This run uses the ASAP7 PDK with modified .lib files. The gates' delay, capacitance and power values were changed, so the results differ from those of the original ASAP7. The other PDK files (.lef, .gds, wire RC) are unchanged.

**src/rtl/round_robin_arbiter.sv**
```systemverilog
// round_robin_arbiter: N-requester round-robin arbiter with one-hot grant and rotating priority pointer.
// Latency: grant is combinational (zero cycles); one cycle when RR_GNT_REG_EN is defined (registered grant).
// Backpressure: none; arbitration and pointer movement happen only in cycles with i_en high.
//
// Parameters:
//   N    - number of requesters (N >= 2)
//   TYPE - 0: pointer advances by one every enabled cycle
//          1: pointer moves to just past the winner (advances by one when idle)
// Ports:
//   i_clk   - clock, rising edge
//   i_rstn  - asynchronous reset, active HIGH despite the name
//   i_en    - arbitration enable
//   i_req   - request vector, bit i = requester i
//   o_gnt   - grant vector, one-hot or zero
// Optional build macro: RR_GNT_REG_EN registers o_gnt.
module round_robin_arbiter #(
  parameter int N    = 8,
  parameter int TYPE = 1
) (
  input  logic         i_clk,
  input  logic         i_rstn,
  input  logic         i_en,
  input  logic [N-1:0] i_req,
  output logic [N-1:0] o_gnt
);

  localparam int M = $clog2(N);

  // N always fits in M+1 bits, which is what the modulo-N wrap needs.
  localparam logic [M:0]   N_W  = (M+1)'(N);
  localparam logic [M-1:0] PMAX = M'(N-1);
  localparam logic [N-1:0] ONE  = {{(N-1){1'b0}}, 1'b1};

  generate
    if (TYPE != 0 && TYPE != 1) begin : g_bad_type
      $error("round_robin_arbiter: TYPE must be 0 or 1");
    end
  endgenerate

  logic [M-1:0] ptr;
  logic [M-1:0] ptr_nxt;
  logic [N-1:0] req_rot;
  logic [M-1:0] pos;
  logic         found;
  logic [M:0]   win_sum;
  logic [M-1:0] win;
  logic [M-1:0] win_inc;
  logic [M-1:0] ptr_inc;
  logic [N-1:0] gnt_c;

  // Rotate requests so bit 0 is the requester at ptr; the first set bit
  // from the bottom is then the first hit in the circular search order.
  assign req_rot = N'({i_req, i_req} >> ptr);

  always_comb begin
    found = 1'b0;
    pos   = '0;
    for (int k = 0; k < N; k++) begin
      if (!found && req_rot[k]) begin
        found = 1'b1;
        pos   = M'(k);
      end
    end
  end

  // Undo the rotation: winner = (ptr + pos) mod N.
  assign win_sum = {1'b0, ptr} + {1'b0, pos};
  assign win     = (win_sum >= N_W) ? M'(win_sum - N_W) : M'(win_sum);

  assign gnt_c   = (i_en && found) ? (ONE << win) : '0;

  // Explicit compare-to-max keeps ptr inside 0..N-1 for non-power-of-two N.
  assign ptr_inc = (ptr == PMAX) ? '0 : ptr + 1'b1;
  assign win_inc = (win == PMAX) ? '0 : win + 1'b1;

  always_comb begin
    ptr_nxt = ptr_inc;
    if (TYPE == 1 && found) begin
      ptr_nxt = win_inc;
    end
  end

  always_ff @(posedge i_clk or posedge i_rstn) begin
    if (i_rstn) begin
      ptr <= '0;
    end else if (i_en) begin
      ptr <= ptr_nxt;
    end
  end

`ifdef RR_GNT_REG_EN
  logic [N-1:0] gnt_q;

  // gnt_c is already zero when i_en is low, so idle edges clear the grant.
  always_ff @(posedge i_clk or posedge i_rstn) begin
    if (i_rstn) begin
      gnt_q <= '0;
    end else begin
      gnt_q <= gnt_c;
    end
  end

  assign o_gnt = gnt_q;
`else
  assign o_gnt = gnt_c;
`endif

endmodule

```
**config.mk**
```make
export PLATFORM = asap7
export DESIGN_NAME = round_robin_arbiter
export DESIGN_NICKNAME = d
export VERILOG_FILES = /design/src/rtl/round_robin_arbiter.sv
export SDC_FILE = /design/constraint.sdc
export NUM_CORES = 1
export LEC_CHECK = 0
export BUFFER_PORTS_ARGS = -buffer_cell BUFx3_ASAP7_75t_R
export CAP_MARGIN = 25
export CORE_MARGIN = 3
export CORE_UTILIZATION = 55
export CORNER = WC
export DETAILED_ROUTE_END_ITERATION = 8
export PLACE_DENSITY = 0.81
export SETUP_SLACK_MARGIN = 40.0
export SYNTH_ARGS = -nofsm -noshare
export SYNTH_HDL_FRONTEND = slang
export SYNTH_SLANG_ARGS = --single-unit
export WC_NLDM_LIB_FILES = /design/modified/asap7sc7p5t_AO_RVT_SS_nldm_211120.lib /design/modified/asap7sc7p5t_INVBUF_RVT_SS_nldm_220122.lib /design/modified/asap7sc7p5t_OA_RVT_SS_nldm_211120.lib /design/modified/asap7sc7p5t_SIMPLE_RVT_SS_nldm_211120.lib /design/modified/asap7sc7p5t_SEQ_RVT_SS_nldm_220123.lib
```
**constraint.sdc**
```tcl
# times in ps, capacitances in fF
create_clock -name i_clk -period 1880 [get_ports i_clk]
set_input_delay 188 -clock i_clk [delete_from_list [all_inputs] [get_ports i_clk]]
set_output_delay 188 -clock i_clk [all_outputs]
set_load 1 [all_outputs]
```
**asap7_excerpts/config.mk**
```make
# From asap7/config.mk (excerpt)
# The design's config.mk overrides what is set with ?=.
export DONT_USE_CELLS          = *x1p*_ASAP7* *xp*_ASAP7*
export DONT_USE_CELLS          += SDF* ICG*
export PLACE_DENSITY ?= 0.60
export MIN_ROUTING_LAYER       ?= M2
export MIN_CLK_ROUTING_LAYER   ?= M4
export MAX_ROUTING_LAYER       ?= M7
```
**asap7_excerpts/tech.lef**
```lef
# From asap7/lef/asap7_tech_1x_201209.lef (excerpt)
LAYER M2
  TYPE ROUTING ;
  DIRECTION HORIZONTAL ;
  WIDTH 0.018 ;
  PITCH 0.045 0.036 ;
END M2
LAYER M3
  TYPE ROUTING ;
  DIRECTION VERTICAL ;
  PITCH 0.036 ;
  WIDTH 0.018 ;
END M3
LAYER M4
  TYPE ROUTING ;
  DIRECTION HORIZONTAL ;
  PITCH 0.048 ;
  WIDTH 0.024 ;
END M4
LAYER M5
  TYPE ROUTING ;
  DIRECTION VERTICAL ;
  PITCH 0.048 ;
  WIDTH 0.024 ;
END M5
LAYER M6
  TYPE ROUTING ;
  DIRECTION HORIZONTAL ;
  PITCH 0.064 ;
  WIDTH 0.032 ;
END M6
LAYER M7
  TYPE ROUTING ;
  DIRECTION VERTICAL ;
  PITCH 0.064 ;
  WIDTH 0.032 ;
  TYPE ROUTING ;
  DIRECTION VERTICAL ;
END M7
# From asap7/lef/asap7sc7p5t_28_R_1x_220121a.lef (excerpt)
SITE asap7sc7p5t
  CLASS CORE ;
  SIZE 0.054 BY 0.270 ;
END asap7sc7p5t
```
**asap7_excerpts/setRC.tcl**
```tcl
# From asap7/setRC.tcl (excerpt)
# kohm/um and fF/um, for estimates until the routed wires are extracted.
set_layer_rc -layer M2 -resistance 4.62311E-02 -capacitance 1.84542E-01
set_layer_rc -layer M3 -resistance 3.63251E-02 -capacitance 1.53955E-01
set_layer_rc -layer M4 -resistance 2.03083E-02 -capacitance 1.89434E-01
set_layer_rc -layer M5 -resistance 1.93005E-02 -capacitance 1.71593E-01
set_layer_rc -layer M6 -resistance 1.18619E-02 -capacitance 1.76146E-01
set_layer_rc -layer M7 -resistance 1.25311E-02 -capacitance 1.47030E-01
set_wire_rc -signal -resistance 3.23151E-02 -capacitance 1.73323E-01
set_wire_rc -clock -resistance 5.13971E-02 -capacitance 1.44549E-01
```
**asap7_excerpts/modified/cells.lib**
```liberty
/* modified .lib (not the original values) */
/* Excerpt of the modified library that the flow read. Cells: for some kinds of gate, the type with
   the most instances after synthesis (run 1). Some cells of the worst setup path after synthesis
   (run 1) are included. Delay tables are given for some arcs of that path, cut to the rows and
   columns near its slews and loads. Of an arc's conditions, only those that set its delay on the
   path are kept. The other tables are samples, cut to their first index points. Units and nominal
   conditions, the same in each file, are given once. Other cells, attributes and tables are
   omitted. */
/* /design/modified/asap7sc7p5t_AO_RVT_SS_nldm_211120.lib (modified) */
library (asap7sc7p5t_AO_RVT_SS_nldm_211120) {
  delay_model : table_lookup;
  capacitive_load_unit (1,ff);
  leakage_power_unit : "1pW";
  time_unit : "1ps";
  voltage_unit : "1V";
  nom_voltage : 0.63;
  lu_table_template (delay_template_7x7_x1) {
    variable_1 : input_net_transition;
    variable_2 : total_output_net_capacitance;
  }
  cell (AO21x1_ASAP7_75t_R) {
    area : 0.08748;
    leakage_power () {
      value : 989.253;
    }
    pin (Y) {
      direction : output;
      function : "(A1 * A2) + (B)";
    }
    pin (A1) {
      direction : input;
      capacitance : 0.478491;
    }
    pin (A2) {
      direction : input;
      capacitance : 0.491274;
    }
    pin (B) {
      direction : input;
      capacitance : 0.492101;
    }
  }
  cell (AOI211x1_ASAP7_75t_R) {
    area : 0.17496;
    pin (Y) {
      direction : output;
      function : "(!A1 * !B * !C) + (!A2 * !B * !C)";
      timing () {
        related_pin : "A2";
        timing_sense : negative_unate;
        timing_type : combinational;
        cell_rise (delay_template_7x7_x1) {
          index_1 ("5, 10, 20");
          index_2 ("0.72, 1.44, 2.88");
          values ( \
            "24.2647, 32.7194, 49.4233", \
            "25.8018, 34.324, 51.1073", \
            "28.2889, 36.8804, 53.7477" \
          );
        }
      }
    }
    pin (A1) {
      direction : input;
      capacitance : 0.70748;
    }
    pin (A2) {
      direction : input;
      capacitance : 0.783862;
    }
    pin (B) {
      direction : input;
      capacitance : 0.762708;
    }
    pin (C) {
      direction : input;
      capacitance : 0.8411;
    }
  }
}
/* /design/modified/asap7sc7p5t_INVBUF_RVT_SS_nldm_220122.lib (modified) */
library (asap7sc7p5t_INVBUF_RVT_SS_nldm_211120) {
  lu_table_template (delay_template_7x7_x1) {
    variable_1 : input_net_transition;
    variable_2 : total_output_net_capacitance;
  }
  cell (BUFx2_ASAP7_75t_R) {
    area : 0.0729;
    leakage_power () {
      value : 1338.99;
    }
    pin (Y) {
      direction : output;
      function : "A";
      timing () {
        related_pin : "A";
        timing_sense : positive_unate;
        timing_type : combinational;
        cell_fall (delay_template_7x7_x1) {
          index_1 ("5, 10");
          index_2 ("1.44, 2.88, 5.76");
          values ( \
            "25.1981, 29.4269, 36.6156", \
            "26.7014, 30.9167, 38.1155" \
          );
        }
      }
    }
    pin (A) {
      direction : input;
      capacitance : 0.491305;
    }
  }
  cell (INVx1_ASAP7_75t_R) {
    area : 0.04374;
    leakage_power () {
      value : 509.154;
    }
    pin (Y) {
      direction : output;
      function : "!A";
      timing () {
        related_pin : "A";
        timing_sense : negative_unate;
        timing_type : combinational;
        cell_rise (delay_template_7x7_x1) {
          index_1 ("5, 10, 20");
          index_2 ("0.72, 1.44");
          values ( \
            "8.34627, 12.2836", \
            "9.83262, 13.7971", \
            "12.7764, 16.8242" \
          );
        }
      }
    }
    pin (A) {
      direction : input;
      capacitance : 0.601917;
    }
  }
}
/* /design/modified/asap7sc7p5t_OA_RVT_SS_nldm_211120.lib (modified) */
library (asap7sc7p5t_OA_RVT_SS_nldm_211120) {
  lu_table_template (delay_template_7x7_x1) {
    variable_1 : input_net_transition;
    variable_2 : total_output_net_capacitance;
  }
  power_lut_template (power_template_7x7_x1) {
    variable_1 : input_transition_time;
    variable_2 : total_output_net_capacitance;
  }
  cell (OA211x2_ASAP7_75t_R) {
    area : 0.11664;
    leakage_power () {
      value : 1705.99;
    }
    pin (Y) {
      direction : output;
      function : "(A1 * B * C) + (A2 * B * C)";
      timing () {
        related_pin : "B";
        timing_sense : positive_unate;
        timing_type : combinational;
        when : "(A1 * A2 * C)";
        cell_fall (delay_template_7x7_x1) {
          index_1 ("20, 40");
          index_2 ("1.44, 2.88, 5.76");
          values ( \
            "48.3601, 53.5871, 61.7914", \
            "54.2606, 59.4841, 67.728" \
          );
        }
      }
      internal_power () {
        related_pin : "C";
        when : "(!A1 * A2 * B)";
        rise_power (power_template_7x7_x1) {
          index_1 ("5, 10");
          index_2 ("1.44, 2.88");
          values ( \
            "0.200444, 0.205696", \
            "0.199501, 0.204769" \
          );
        }
      }
    }
    pin (A1) {
      direction : input;
      capacitance : 0.316763;
    }
    pin (A2) {
      direction : input;
      capacitance : 0.336982;
    }
    pin (B) {
      direction : input;
      capacitance : 0.255459;
    }
    pin (C) {
      direction : input;
      capacitance : 0.262609;
    }
  }
}
/* /design/modified/asap7sc7p5t_SIMPLE_RVT_SS_nldm_211120.lib (modified) */
library (asap7sc7p5t_SIMPLE_RVT_SS_nldm_211120) {
  lu_table_template (delay_template_7x7_x1) {
    variable_1 : input_net_transition;
    variable_2 : total_output_net_capacitance;
  }
  power_lut_template (power_template_7x7_x1) {
    variable_1 : input_transition_time;
    variable_2 : total_output_net_capacitance;
  }
  cell (AND3x1_ASAP7_75t_R) {
    area : 0.08748;
    leakage_power () {
      value : 1854.59;
    }
    pin (Y) {
      direction : output;
      function : "(A * B * C)";
      timing () {
        related_pin : "C";
        timing_sense : positive_unate;
        timing_type : combinational;
        cell_fall (delay_template_7x7_x1) {
          index_1 ("20, 40");
          index_2 ("0.72, 1.44");
          values ( \
            "23.9753, 27.5105", \
            "29.6552, 33.2173" \
          );
        }
      }
      internal_power () {
        related_pin : "C";
        rise_power (power_template_7x7_x1) {
          index_1 ("5, 10, 20");
          index_2 ("0.72, 1.44, 2.88");
          values ( \
            "0.117926, 0.122308, 0.126814", \
            "0.115111, 0.119396, 0.123897", \
            "0.111191, 0.115205, 0.119609" \
          );
        }
      }
    }
    pin (A) {
      direction : input;
      capacitance : 0.384068;
    }
    pin (B) {
      direction : input;
      capacitance : 0.357793;
    }
    pin (C) {
      direction : input;
      capacitance : 0.35724;
    }
  }
  cell (FAx1_ASAP7_75t_R) {
    area : 0.20412;
    leakage_power () {
      value : 1954.37;
    }
    pin (CON) {
      direction : output;
      function : "(!A * !B) + (!A * !CI) + (!B * !CI)";
      timing () {
        related_pin : "CI";
        timing_sense : negative_unate;
        timing_type : combinational;
        when : "(A * !B)";
        cell_fall (delay_template_7x7_x1) {
          index_1 ("10, 20, 40, 80");
          index_2 ("0.72, 1.44");
          values ( \
            "14.917, 19.4229", \
            "17.1681, 21.643", \
            "21.8591, 26.3984", \
            "28.9012, 34.8177" \
          );
        }
      }
    }
    pin (SN) {
      direction : output;
      function : "(A * B * !CI) + (A * !B * CI) + (!A * B * CI) + (!A * !B * !CI)";
    }
    pin (A) {
      direction : input;
      capacitance : 1.36195;
    }
    pin (B) {
      direction : input;
      capacitance : 1.49021;
    }
    pin (CI) {
      direction : input;
      capacitance : 1.13084;
    }
  }
  cell (NAND2x1_ASAP7_75t_R) {
    area : 0.08748;
    leakage_power () {
      value : 601.741;
    }
    pin (Y) {
      direction : output;
      function : "(!A) + (!B)";
      timing () {
        related_pin : "B";
        timing_sense : negative_unate;
        timing_type : combinational;
        cell_fall (delay_template_7x7_x1) {
          index_1 ("5, 10");
          index_2 ("0.72, 1.44, 2.88");
          values ( \
            "10.3153, 14.0163, 21.361", \
            "12.1933, 15.8639, 23.1093" \
          );
        }
      }
    }
    pin (A) {
      direction : input;
      capacitance : 0.869405;
    }
    pin (B) {
      direction : input;
      capacitance : 0.868977;
    }
  }
  cell (NOR2x1_ASAP7_75t_R) {
    area : 0.08748;
    leakage_power () {
      value : 946.771;
    }
    pin (Y) {
      direction : output;
      function : "(!A * !B)";
      timing () {
        related_pin : "B";
        timing_sense : negative_unate;
        timing_type : combinational;
        cell_rise (delay_template_7x7_x1) {
          index_1 ("10, 20, 40");
          index_2 ("0.72, 1.44");
          values ( \
            "15.5199, 21.0015", \
            "18.9909, 24.4342", \
            "23.5672, 30.8912" \
          );
        }
      }
    }
    pin (A) {
      direction : input;
      capacitance : 0.949607;
    }
    pin (B) {
      direction : input;
      capacitance : 0.965211;
    }
  }
  cell (OR3x1_ASAP7_75t_R) {
    area : 0.08748;
    leakage_power () {
      value : 721.044;
    }
    pin (Y) {
      direction : output;
      function : "(A) + (B) + (C)";
      timing () {
        related_pin : "C";
        timing_sense : positive_unate;
        timing_type : combinational;
        cell_fall (delay_template_7x7_x1) {
          index_1 ("10, 20, 40");
          index_2 ("0.72, 1.44");
          values ( \
            "35.4266, 39.8502", \
            "37.0318, 41.4486", \
            "39.9692, 44.3807" \
          );
        }
      }
    }
    pin (A) {
      direction : input;
      capacitance : 0.411884;
    }
    pin (B) {
      direction : input;
      capacitance : 0.383177;
    }
    pin (C) {
      direction : input;
      capacitance : 0.383568;
    }
  }
  cell (TIEHIx1_ASAP7_75t_R) {
    area : 0.04374;
    leakage_power () {
      value : 1.09466;
    }
    pin (H) {
      direction : output;
      function : "1";
    }
  }
  cell (XNOR2x2_ASAP7_75t_R) {
    area : 0.16038;
    leakage_power () {
      value : 1869.58;
    }
    pin (Y) {
      direction : output;
      function : "(A * B) + (!A * !B)";
      timing () {
        related_pin : "B";
        timing_sense : negative_unate;
        timing_type : combinational;
        when : "!A";
        cell_fall (delay_template_7x7_x1) {
          index_1 ("10, 20, 40");
          index_2 ("1.44, 2.88");
          values ( \
            "57.1663, 63.2245", \
            "60.4276, 66.4735", \
            "66.2746, 72.3304" \
          );
        }
      }
    }
    pin (A) {
      direction : input;
      capacitance : 0.830016;
    }
    pin (B) {
      direction : input;
      capacitance : 0.790088;
    }
  }
}
/* /design/modified/asap7sc7p5t_SEQ_RVT_SS_nldm_220123.lib (modified) */
library (asap7sc7p5t_SEQ_RVT_SS_nldm_220123) {
  lu_table_template (delay_template_7x7) {
    variable_1 : input_net_transition;
    variable_2 : total_output_net_capacitance;
  }
  power_lut_template (passive_power_template_7x1) {
    variable_1 : input_transition_time;
  }
  cell (DFFASRHQNx1_ASAP7_75t_R) {
    area : 0.37908;
    leakage_power () {
      value : 2402.63;
    }
    pin (QN) {
      direction : output;
      function : "IQN";
      timing () {
        related_pin : "CLK";
        timing_sense : non_unate;
        timing_type : rising_edge;
        cell_rise (delay_template_7x7) {
          index_1 ("5, 10");
          index_2 ("0.72, 1.44, 2.88");
          values ( \
            "52.7878, 58.4793, 67.9171", \
            "54.0772, 59.779, 69.214" \
          );
        }
      }
    }
    pin (CLK) {
      direction : input;
      capacitance : 0.347186;
      internal_power () {
        when : "(!D * !RESETN * !SETN * !QN)";
        rise_power (passive_power_template_7x1) {
          index_1 ("5, 10, 20");
          values ( \
            "0.208023, 0.206482, 0.204042" \
          );
        }
      }
    }
    pin (D) {
      direction : input;
      capacitance : 0.422249;
    }
    pin (RESETN) {
      direction : input;
      capacitance : 0.56322;
    }
    pin (SETN) {
      direction : input;
      capacitance : 0.821128;
    }
    ff (IQN,IQNN) {
      clear : "!SETN";
      clocked_on : "CLK";
      next_state : "!D";
      preset : "!RESETN";
    }
  }
}
```
The following results are with the modified .lib, not the original.
# Use of the excerpt's cells after synthesis (run 1)
[synth_cell_usage] cell_type="OA211x2" count=25 total_area_um2=2.916
[synth_cell_usage] cell_type="INVx1" count=14 total_area_um2=0.612
[synth_cell_usage] cell_type="BUFx2" count=11 total_area_um2=0.802
[synth_cell_usage] cell_type="AND3x1" count=10 total_area_um2=0.875
[synth_cell_usage] cell_type="NAND2x1" count=8 total_area_um2=0.700
[synth_cell_usage] cell_type="OR3x1" count=6 total_area_um2=0.525
[synth_cell_usage] cell_type="AO21x1" count=5 total_area_um2=0.437
[synth_cell_usage] cell_type="XNOR2x2" count=4 total_area_um2=0.642
[synth_cell_usage] cell_type="NOR2x1" count=4 total_area_um2=0.350
[synth_cell_usage] cell_type="DFFASRHQNx1" count=3 total_area_um2=1.137
[synth_cell_usage] cell_type="AOI211x1" count=3 total_area_um2=0.525
[synth_cell_usage] cell_type="FAx1" count=1 total_area_um2=0.204
[synth_cell_usage] cell_type="TIEHIx1" count=1 total_area_um2=0.044
[synth_cell_usage] cell_type="types not in the excerpt (19)" count=55 total_area_um2=6.969
[synth_cell_usage] cell_type="all cells" count=150 total_area_um2=16.738

# Cell delays on the worst setup path before layout (run 1)
# No wires, ideal clock.
[synth_launch] path_kind="input port to output port" port_arrival_ps=188.0
[synth_arcs] cell_type="NAND2x1" arc="B -> Y" edge_in_out="rise -> fall" in_slew_ps=0.0 fanout=5 output_load_fF=1.38 arc_delay_ps=11.8 out_arrival_ps=199.8
[synth_arcs] cell_type="OA211x2" arc="B -> Y" edge_in_out="fall -> fall" in_slew_ps=28.0 fanout=3 output_load_fF=1.13 arc_delay_ps=49.6 out_arrival_ps=249.4
[synth_arcs] cell_type="OR3x1" arc="C -> Y" edge_in_out="fall -> fall" in_slew_ps=19.2 fanout=1 output_load_fF=0.78 arc_delay_ps=37.3 out_arrival_ps=286.7
[synth_arcs] cell_type="AO211x2" arc="A1 -> Y" edge_in_out="fall -> fall" in_slew_ps=16.0 fanout=2 output_load_fF=1.28 arc_delay_ps=46.4 out_arrival_ps=333.1
[synth_arcs] cell_type="AOI211x1" arc="A2 -> Y" edge_in_out="fall -> rise" in_slew_ps=19.5 fanout=3 output_load_fF=1.94 arc_delay_ps=42.6 out_arrival_ps=375.6
[synth_arcs] cell_type="NOR2x1" arc="B -> Y" edge_in_out="rise -> fall" in_slew_ps=69.6 fanout=2 output_load_fF=1.68 arc_delay_ps=39.6 out_arrival_ps=415.3
[synth_arcs] cell_type="NOR2x1" arc="B -> Y" edge_in_out="fall -> rise" in_slew_ps=39.5 fanout=1 output_load_fF=1.13 arc_delay_ps=27.6 out_arrival_ps=442.9
[synth_arcs] cell_type="FAx1" arc="CI -> CON" edge_in_out="rise -> fall" in_slew_ps=34.9 fanout=1 output_load_fF=0.71 arc_delay_ps=20.6 out_arrival_ps=463.5
[synth_arcs] cell_type="XNOR2x2" arc="B -> Y" edge_in_out="fall -> rise" in_slew_ps=25.1 fanout=1 output_load_fF=0.79 arc_delay_ps=49.5 out_arrival_ps=513.0
[synth_arcs] cell_type="XNOR2x2" arc="B -> Y" edge_in_out="rise -> fall" in_slew_ps=16.9 fanout=4 output_load_fF=2.46 arc_delay_ps=63.7 out_arrival_ps=576.7
[synth_arcs] cell_type="OA211x2" arc="B -> Y" edge_in_out="fall -> fall" in_slew_ps=26.0 fanout=4 output_load_fF=1.39 arc_delay_ps=50.0 out_arrival_ps=626.7
[synth_arcs] cell_type="AND3x1" arc="C -> Y" edge_in_out="fall -> fall" in_slew_ps=20.4 fanout=1 output_load_fF=0.49 arc_delay_ps=23.0 out_arrival_ps=649.6
[synth_arcs] cell_type="BUFx2" arc="A -> Y" edge_in_out="fall -> fall" in_slew_ps=9.6 fanout=1 output_load_fF=1.00 arc_delay_ps=25.3 out_arrival_ps=674.9
[synth_path_end] t_arrival_ps=674.9 required_time_ps=1692.0 slack_ps=1017.1

The following results are with the modified .lib, not the original.
==> summary by stage, run 1 <==
Timing
The tightest slew margin relative to the limit is 54.5%. The final hold slack is 91.0 ps. Based on the critical path, the design can be clocked at up to 1040 MHz.

The clock arrives with 1.85 ps of skew. Summed over all failing endpoints, the final setup total negative slack is 0 ps. The actual transition at the worst max-transition pin is 146 ps. The number of slew-limit violations in the final report is 0. The total of endpoints with negative setup slack in the final report is 0. The clock period could shrink to 964 ps.

Setup repair after global routing left no endpoint under its margin. The hold violation total from the final report is 0. The post-route clock period utilization is 51.3%.

Synth
The count of distinct cell types in the synthesized netlist is 32. The library cell with the highest instance count after synthesis is OA211x2. For this run, the number of Yosys warnings is 1. In this run the cell area of the synthesized design comes to 16.7 um^2.

The flip-flop and latch count after synthesis is 3. The cell accounting for the most synthesized area is OA211x2. After synthesis, flip-flops and latches occupy 6.79% of the total area.

The synthesized area per cell is 0.112 um^2. After synthesis, the share of flip-flops with an asynchronous set or reset is 100%. In the synthesized netlist, the cells that appear most often are OA211x2, INVx1, OA21x2. The synthesized instance count is 150. The top cell type's share of synthesized area is 17.4%. The main flop type after synthesis is DFFASRHQNx1.

Ranked by total cell area, the synthesized netlist is headed by OA211x2, OA21x2, OAI21x1.

Clocking
In this run the clock root is driven by a BUFx2. Clock-pin slew was measured on the worst setup and hold paths at 12 ps. The number of buffers inserted during clock tree synthesis is 3. TritonCTS built the clock tree.

The number of clock sinks seen by CTS is 3. Buffers added to address setup during post-CTS repair amount to 0. Counting along the longest clock path gives a buffer depth of 2.

The H-tree depth is 1. Post-CTS repair changed the size of 0 cells. The worst-skew pair later-pin latency is 43 ps. After clock tree synthesis, the flow added hold-fix buffers numbering 0.

Routing
The pre-antenna-repair detailed-routing pass consisted of 3 iterations. The per-cell routed wire length is 1.77 um. The count of nets left with antenna violations once routing finished came out at 0.

The count of routing violations after the opening detailed-route iteration is 53. After detailed routing, the number of remaining DRC violations is 0. The number of vias after detailed routing is 1418. Wires add up to 350 um. The via count normalized by instance count is 7.16.

Critical path
The setup path with the least slack is of type reg2out. The largest single stage delay on the critical path is 117 ps. The maximum fanout encountered on the critical timing path is 18. The critical path goes through INVx1, OA211x2, OAI21x1, AO22x2, AOI211x1, NOR2x1, NOR2x1, FAx1, XNOR2x2, XNOR2x2, OA211x2, AND2x2, BUFx3. The worst setup path is launched from a register. At the worst endpoint, the required time is 1692 ps. The cell with the largest stage delay on the worst path is DFFASRHQNx1. The critical path endpoint category is an output pin. The arrival time at the worst endpoint is 776 ps.

Global routing
Global routing finished with a remaining overflow of 0. The total global routing track utilization is 3.00%. The largest net degree at the start of global routing is 38. The first global-routing pass estimated 551 um of wire.

The via count of the first global-routing pass came to 1220.

Place
The number of port buffers is 18. The half-perimeter wire length after placement is 298 um. The placer congestion estimate is 0.497.

The placement-stage cell area is 18.1 um^2.

Die
In this run the core area contains 19 standard-cell rows. The area of the placeable core is 28.0 um^2. The die area is 133 um^2.

Measured along the y axis, the die boundary spans 11.5 um. The initial core utilization is 59.8%. The die span in x is 11.5 um. The number of primary I/O pins is 19.

Final layout
The share of post-route cells with drive strength above 1 is 51.2%. From synthesis to final layout, the design area changed by 10.0%. The total inserted antenna cells is 0. The layout net count is 173. Fill cells in the final layout number 169.

The largest registers in the layout are ptr: 3 flops. More flip-flops sit in one register than any other, and that register is ptr. The register with the most flip-flops in the layout has 3 of them.

The final instance area is 18.4 um^2.

Flow run
The tool flagged a number of max-cap violations equal to 0.

Status
The flow ran to the end, and the final reports show no timing, DRC or antenna violations.

Min path
The path category of the worst min-delay check is reg2reg.
## critical path: cells and delay by family, from the launching register on
family,cells,cell delay (ps)
buffers and inverters,2,108
adder cells (fa/ha/maj),1,31
AND/OR/NAND/NOR,3,103
XOR/XNOR,2,117
flip-flops,1,117
AO/OA/AOI/OAI,5,253
## per-layer routing
metal,vias to the layer above,wire length (um),GRT usage [%]
M1,556,-,-
M2,761,121,6.72
M3,85,171,5.73
M4,16,42,1.21
M5,0,15,0.865
M6,0,0,0
M7,-,0,0
## path summary, 6_finish.rpt
| check | from | slack, ps | cells after the start | to |
|---|---|---|---|---|
| setup / recovery | ptr[0]$_DFFE_PP0P_ | 916 | 13 | o_gnt[3] |
| hold / removal | ptr[1]$_DFFE_PP0P_ | 91 | 2 | ptr[1]$_DFFE_PP0P_ |
| setup reg to reg | ptr[0]$_DFFE_PP0P_ | 1155 | 12 | ptr[2]$_DFFE_PP0P_ |
| hold reg to reg | ptr[1]$_DFFE_PP0P_ | 91 | 2 | ptr[1]$_DFFE_PP0P_ |
| max in group asynchronous | i_rstn | 1714 | 2 | ptr[0]$_DFFE_PP0P_ |
| min in group asynchronous | i_rstn | 154 | 2 | ptr[1]$_DFFE_PP0P_ |
## layout by cell type, fill, tap and decap left out, types with 3 or more instances in the layout
master       netlist  layout
AND2x2             4       4
AND3x1            10      10
AO21x1             5       5
AOI211x1           3       3
BUFx2             11       4
BUFx3              0      19
DFFASRHQNx1        3       3
INVx1             14      14
NAND2x1            8       8
NAND2x2            6       6
NOR2x1             4       4
OA211x2           25      25
OA21x2            13      13
OAI21x1           11      11
OR3x1              6       6
OR4x1              3       3
TIEHIx1            1       3
XNOR2x2            4       4
## kinds of logic (layout without fill, tap and decap cells)
logic type / count (synthesis) / in the layout / share of synthesized area [%]
AO/OA/AOI/OAI: 62 / 62 / 44.5
flip-flops: 3 / 3 / 6.79
buffers and inverters: 29 / 37 / 12.5
adder cells (fa/ha/maj): 1 / 1 / 1.22
AND/OR/NAND/NOR: 49 / 49 / 29.9
other: 1 / 3 / 0.261
XOR/XNOR: 5 / 5 / 4.88
## area by class of cell
| cell class | instances | area, um^2 | area share (%) |
|---|---|---|---|
| tap | 38 | 1.11 | 6.02 |
| tie | 3 | 0.131 | 0.713 |
| inverter | 14 | 0.612 | 3.33 |
| multi-input combinational | 117 | 13.5 | 73.2 |
| sequential | 3 | 1.14 | 6.18 |
| timing repair buffer | 19 | 1.66 | 9.03 |
| clock buffer | 4 | 0.292 | 1.58 |
## metrics by stage
step                      utilization [%]  cells  worst slack [ps]
after global placement               64.8    194               965
final                                65.8    198               916
after floorplan                         -    152              1017
after detailed placement             64.8    194               950
after global routing                 65.8    198               888
after CTS                            65.8    198               919
Power of run 1 is left out: the tool's default activity adds up to more than one toggle a clock period on the data nets, which glitch-free logic cannot reach.
==> run 2, diff against run 1 <==
Settings changed: ABC_AREA from default to 1.
Clock period 1880 ps to 918 ps, I/O delays scaled along.
The following results are with the modified .lib, not the original.
==> summary by stage, run 2 <==
Status
The run finished with clean final reports.

Synth
After synthesis, the mean cell area works out to 0.0996 um^2. The most used flip-flop cell after synthesis is DFFASRHQNx1. The synthesized instance count is 168. Synthesis inferred 3 register bits. For this run, asynchronously set or reset flops after synthesis account for 100%. The library cell with the highest instance count after synthesis is OAI21x1. The number of warnings issued by yosys is 1. Summing every instance area after synthesis gives 16.7 um^2.

By area the synthesized netlist is led by OAI21x1, NOR2x1, INVx1. The biggest area contributor in the post-synthesis netlist is OAI21x1. Counting instances in the post-synthesis netlist gives the leading cell types as OAI21x1, INVx1, NOR2x1. Of the post-synthesis cell area, the dominant cell type holds 34.8%. The sequential share of the synthesized area is 6.79%.

Counting distinct cell types in the post-synthesis netlist gives 25.

Clocking
The post-CTS setup buffer count is 0. Buffers inserted during clock tree synthesis total 3. The root buffer cell is BUFx2. The CTS tree is done. Clock latency on the worst-skew pair, taken at its later pin, is 43 ps. After clock tree synthesis, the flow added hold-fix buffers numbering 0.

The number of clock sinks seen by CTS is 3. The post-cts repair resize count is 0. The H-tree depth is 1.

The deepest clock path buffer count is 2. The clock slew at the register clock pins of the worst setup and hold paths is 12 ps.

Critical path
The arrival time at the worst endpoint is 719 ps. In this run the number of cells on the critical path is 16. The cell with the largest stage delay on the worst path is DFFASRHQNx1. STA classifies the critical path endpoint as an output pin.

At the worst endpoint, the required time is 826 ps. Together, buffers and inverters on the worst path number 4. Traced cell by cell, the critical path runs through INVx4, NOR2x1, OAI21x1, AND2x2, OAI21x1, OAI21x1, OR3x1, OAI21x1, NAND2x1, INVx1, FAx1, XOR2x2, XNOR2x2, INVx3, AND3x1, BUFx3. Along the worst path, the maximum fanout reaches 17. In this design, the critical path's most frequently occurring cell is OAI21x1. Counting cells, the worst reg-to-reg path comes to 15. The largest incremental delay on the critical path is 148 ps. The worst setup path is launched from a register. The start of the worst register-to-register path is ptr[0]$_DFFE_PP0P_. The category of the critical setup timing path is reg2out. The family with the most delay on the worst path is simple AND/OR/NAND/NOR gates. The launch point of the worst path is ptr[0]$_DFFE_PP0P_.

Pwr
The overall power of the completed layout is 0.138 mW. The share of power burned in combinational logic is 86.1%. The analysis attributes to net switching a power of 0.0666 mW.

The proportion of power drawn by the clock network is 3.8%. Summed over all cells, the static leakage comes to 154 nW. The total power per unit cell area is 7460 nW/um^2. Registers are responsible for 10.0% of the overall power.

The worst voltage drop across the vdd grid is 3.71 mV. The proportion of total power due to net switching is 48.2%. Cell internal power was estimated by the tool at 0.0714 mW.

Final layout
Compared with the post-synthesis result, the final layout area differs by 10.7%. The share of post-route cells with drive strength above 1 is 27.2%. The final layout contains 197 nets. The final instance area is 18.5 um^2.

The repair_antennas step left the layout with diodes totalling 0. The number of standard cells in the final layout excluding fillers is 222. The top cell types in the final layout, fill and taps aside, are OAI21x1, INVx1, NOR2x1. The largest registers in the layout are ptr: 3 flops. The flip-flop count of the largest register, all copies and words added is 3. The most common cell after layout, fill and taps aside is OAI21x1. Counting flops per register, the top entry is ptr.

Global routing
The largest net degree at the start of global routing is 18. The via count of the first global-routing pass is 1254. Global routing finished with a remaining overflow of 0. Global routing used 2.89% of the available tracks across all layers. The first-pass GRT wire length is 529 um.

Die
The floorplan step defined a die boundary enclosing 133 um^2. During I/O placement, the number of pins put on the boundary was 19. The initial core utilization is 59.8%. The die span in x is 11.5 um. After floorplanning, the core was sized to cover 28.0 um^2.

From bottom edge to top edge, the die measures 11.5 um. The site row count is 19.

Place
The worst setup slack after placement is 155 ps. The congestion estimate from routability-driven global placement came to 0.479. Summed over all nets, the half-perimeter wirelength after detailed placement is 286 um. The number of port buffers is 18.

Once placement completed, the tool counted placed cells totaling 218. The placement-stage cell area is 18.2 um^2.

Routing
After detailed routing, the average wire length per cell comes to 1.39 um. The via count normalized by instance count is 5.59. The total wire length after detailed routing is 309 um. The count of routing violations after the opening detailed-route iteration is 13. For this run, design rule violations remaining after detail routing come to 0. The number of routed nets with antenna violations is 0. The number of vias after detailed routing is 1241. The iteration count of the initial detailed-routing pass is 2.

Min path
The path category of the worst min-delay check is in2async.

Flow run
The max-cap violation count is 0.

Timing
Setup repair after global routing left no endpoint under its margin. The hold violation total from the final report is 0. The largest clock skew in the final design is 1.67 ps. The tightest slew margin relative to the limit is 31.9%.

After routing, the total negative slack on setup checks comes to 0 ps. The number of slew-limit violations in the final report is 0. Setup violations remaining at the end of the flow were counted as 0. The final period demand of the worst path is 811 ps. Dividing the final minimum period by the clock period gives 88.3%.

The actual transition at the worst max-transition pin is 218 ps. The smallest setup slack after layout is 107 ps. Derived from the worst setup path, the maximum achievable clock frequency is 1230 MHz.
==> run 2: cell count changes after synthesis, moves of 4 or more <==
cell / delta
OAI21x1: +39
INVx1: +25
OA211x2: -25
NOR2x1: +16
OA21x2: -13
AND2x2: +11
BUFx2: -10
AND3x1: -7
NAND2x2: -5
AO21x1: -4
NOR2x2: +4
==> run 2: cell families (layout without fill, tap and decap cells) <==
kind of cell | count (synthesis) | after routing | synth area share, %
other | 1 | 3 | 0.261
XOR/XNOR | 6 | 6 | 5.92
adder cells (fa/ha/maj) | 1 | 1 | 1.22
flip-flops | 3 | 3 | 6.79
AND/OR/NAND/NOR | 55 | 55 | 30.6
buffers and inverters | 50 | 64 | 19.2
AO/OA/AOI/OAI | 52 | 52 | 36.1
==> run 2: area by class of cell <==
class | count | area, um^2
Clock buffer | 4 | 0.292
Tie cell | 3 | 0.131
Sequential cell | 3 | 1.14
Inverter | 42 | 1.94
Timing Repair Buffer | 18 | 1.57
Tap cell | 38 | 1.11
Fill cell | 164 | 9.45
Multi-Input combinational cell | 114 | 12.3
==> run 2: worst reg2reg max path: stages (launching register included) <==
cell	delay (ps)
DFFASRHQNx1	148
INVx4	53
NOR2x1	35
OAI21x1	22
AND2x2	34
OAI21x1	21
OAI21x1	24
OR3x1	38
OAI21x1	31
NAND2x1	22
INVx1	16
FAx1	18
XOR2x2	59
XNOR2x2	79
XOR2x1	52
OAI21x1	18
==> run 2: through the flow <==
| step | hold WS, ps | utilization (%) |
|---|---|---|
| after floorplan | 81.3 | - |
| after global placement | 104 | 65.2 |
| after detailed placement | 104 | 65.2 |
| after CTS | 58.1 | 66.2 |
| after global routing | 57.7 | 66.2 |
| final | 57.9 | 66.2 |
==> run 2: metal layers <==
layer,vias up,routed length (um),GRT usage [%],part of all wire (%)
M4,13,35,1.21,11
M6,0,0,0,0
M3,58,161,6.33,52
M7,-,0,0,0
M5,0,13,0.626,4.2
M1,536,-,-,-
M2,634,99,5.67,32
==> run 2: power by group through the flow <==
stage / registers, mW / logic (mW) / clock network (mW)
global placement: 0.0137 / 0.118 / 0
floorplan: 0.00638 / 0.122 / 0
detailed placement: 0.0139 / 0.120 / 0
finish: 0.0139 / 0.119 / 0.00532
global route: 0.0143 / 0.126 / 0.00560
CTS: 0.0138 / 0.120 / 0.00532
==> run 2: path summary, 6_finish.rpt <==
check / to / slack, ps
min in group i_clk: ptr[1]$_DFFE_PP0P_ / 94
setup reg to reg: ptr[2]$_DFFE_PP0P_ / 229
hold / removal: ptr[1]$_DFFE_PP0P_ / 58
setup / recovery: o_gnt[0] / 107
max in group asynchronous: ptr[2]$_DFFE_PP0P_ / 848
hold reg to reg: ptr[1]$_DFFE_PP0P_ / 153
Power figures use the tool's default switching activity.
==> run 3, diff against run 2 <==
Settings changed: BUFFER_PORTS_ARGS -buffer_cell BUFx3_ASAP7_75t_R to -buffer_cell BUFx2_ASAP7_75t_R, CELL_PAD_IN_SITES_DETAIL_PLACEMENT from default to 1, CELL_PAD_IN_SITES_GLOBAL_PLACEMENT from default to 1, CORE_UTILIZATION 55 to 43, PLACE_DENSITY 0.81 to 0.83, SETUP_SLACK_MARGIN 40.0 to 2.0.
The following results are with the modified .lib, not the original.
==> summary by stage, run 3 (synthesis results as in run 2) <==
Place
The worst setup slack after placement is 144 ps. After legalization and detailed placement, the total HPWL measured 329 um. The placed cell count is 224.

Port buffering added 18 buffers. Routability-driven placement finished with a final weighted congestion of 0.488. Summing all placed instances gives a cell area of 18.2 um^2.

Critical path
The critical path goes through INVx4, NOR2x1, OAI21x1, AND2x2, OAI21x1, OAI21x1, OR3x1, OAI21x1, NAND2x1, INVx1, FAx1, XOR2x2, XNOR2x2, INVx3, AND3x1, BUFx2. The critical path contains buffers and inverters numbering 4 combined. The type of element launching the critical path is a register. The arrival time at the worst endpoint is 728 ps.

The largest incremental delay on the critical path is 148 ps. The maximum fanout encountered on the critical timing path is 17. The startpoint identified for the worst register-to-register timing path is ptr[0]$_DFFE_PP0P_. Grouping stages by cell kind, the critical path spends the most delay in simple AND/OR/NAND/NOR gates. At the worst endpoint, the required time is 826 ps. The critical path in this run is classified as reg2out. The critical path starts at ptr[0]$_DFFE_PP0P_. In this design, the critical path's most frequently occurring cell is OAI21x1. The cell with the largest stage delay on the worst path is DFFASRHQNx1.

The critical path endpoint category is an output pin.

Pwr
The worst voltage drop across the vdd grid is 1.59 mV. For this design the static power due to leakage is 145 nW. The total power per unit cell area is 7460 nW/um^2.

Routing
The number of routed nets with antenna violations is 0. The number of remaining DRC errors is 0. The per-cell routed wire length is 1.58 um. The via count normalized by instance count is 5.65. The detailed-routing wirelength on M2 is 151 um. Summing over every cut layer, the via total after detailed routing is 1289. The count of routing violations after the opening detailed-route iteration is 21. The total wire length after detailed routing is 360 um. The first detailed-routing pass took 2 iterations.

The M3 wire length is 165 um. Summed over all nets, wire length on M4 after detailed routing comes to 25 um.

Global routing
The total global routing track utilization is 3.00%. The total overflow reported by the global router is 0. The first global-routing pass estimated 599 um of wire. The via count of the first global-routing pass is 1346.

The largest net degree at the start of global routing is 18.

Final layout
In the final design database the tool counted 197 nets. The library cells used most frequently in the layout, excluding fill and tap cells, are OAI21x1, INVx1, BUFx2. The register with the most flip-flops in the layout has 3 of them. The total inserted antenna cells is 0.

More flip-flops sit in one register than any other, and that register is ptr. Excluding fillers, the count of instances in the completed layout stands at 228. The post-route netlist has 27.2% of its cells at a drive strength greater than 1. The final instance area is 18.4 um^2.

The library cell used most frequently in the layout, excluding fill and tap cells, is OAI21x1. The largest registers in the layout are ptr: 3 flops. From synthesis to final layout, the design area changed by 10.2%.

Timing
The tightest slew margin relative to the limit is 31.9%. The smallest setup slack after layout is 98.1 ps. Setup repair after global routing left no endpoint under its margin. The actual transition at the worst max-transition pin is 218 ps. The number of slew-limit violations in the final report was 0. The post-route clock period utilization is 89.3%.

The maximum clock rate is 1220 MHz. The total of endpoints with negative setup slack in the final report is 0. The largest clock skew in the final design is 2.14 ps.

The final period demand of the worst path is 820 ps. The sum of negative setup slack is 0 ps. The hold violation total from the final report is 0.

Die
For this configuration, the core starts out at a cell density of 45.4%. The die span in x is 12.2 um. The number of primary I/O pins is 19. The die area is 150 um^2. The site row count is 22.

The core region is 36.9 um^2. Measured along the y axis, the die boundary spans 12.2 um.

Status
The run finished with clean final reports.

Min path
The path class of the tightest hold or removal check is in2async.

Clocking
Hold repair after CTS inserted 0 buffers. For the worst-skew pair, the clock arrives at the later sink with an insertion delay of 45 ps. TritonCTS created 3 clock buffers. The post-CTS setup buffer count is 0. CTS saw 3 sinks. Clock-pin slew was measured on the worst setup and hold paths at 13 ps. TritonCTS built the clock tree.

The post-cts repair resize count is 0. The cell sitting at the root of the clock tree is a BUFx2. The H-tree depth is 1. In this run the deepest clock path goes through 2 buffers.

Flow run
The max-cap violation count is 0.
[run 3: area by class of cell]
| type | instances | area (um^2) |
|---|---|---|
| fillers | 311 | 18.4 |
| multi-input cells | 114 | 12.3 |
| inverters | 42 | 1.94 |
| repair buffers | 18 | 1.31 |
| well taps | 44 | 1.28 |
| flip-flops and latches | 3 | 1.14 |
| clock buffers | 4 | 0.292 |
| tie cells | 3 | 0.131 |
[run 3: final timing paths]
path | end | slack [ps] | cells after the start
setup / recovery | o_gnt[0] | 98 | 16
hold / removal | ptr[2]$_DFFE_PP0P_ | 59 | 2
setup reg to reg | ptr[2]$_DFFE_PP0P_ | 225 | 15
hold reg to reg | ptr[1]$_DFFE_PP0P_ | 160 | 3
max in group asynchronous | ptr[0]$_DFFE_PP0P_ | 847 | 2
min in group i_clk | ptr[2]$_DFFE_PP0P_ | 95 | 3
[run 3: stage by stage]
stage | hold slack, ps | total power [mW] | utilization [%]
after floorplan | 81.3 | 0.128 | -
after global placement | 106 | 0.131 | 49.2
after detailed placement | 107 | 0.134 | 49.2
after CTS | 59.3 | 0.139 | 50.0
after global routing | 58.9 | 0.146 | 50.0
final | 58.6 | 0.138 | 50.0
[run 3: worst register-to-register path, stage by stage (launching register included)]
cell and delay [ps]:
DFFASRHQNx1 148, INVx4 54, NOR2x1 38, OAI21x1 23, AND2x2 34, OAI21x1 21
OAI21x1 25, OR3x1 38, OAI21x1 30, NAND2x1 22, INVx1 16, FAx1 18
XOR2x2 59, XNOR2x2 78, XOR2x1 51, OAI21x1 17
[run 3: where the power goes]
part	leakage, nW	internal, mW	switching (mW)
Sequential	4.24	0.00556	0.00844
Combinational	138	0.0599	0.0580
Clock	2.68	0.00402	0.00149
[run 3: metal layers]
metal	track usage (%)	part of all wire, %	vias to the layer above
M3	5.78	46	41
M4	1.06	6.9	13
M2	6.63	42	698
M1	-	-	537
M5	1.00	5.0	0
M7	0	0	-
M6	0	0	0
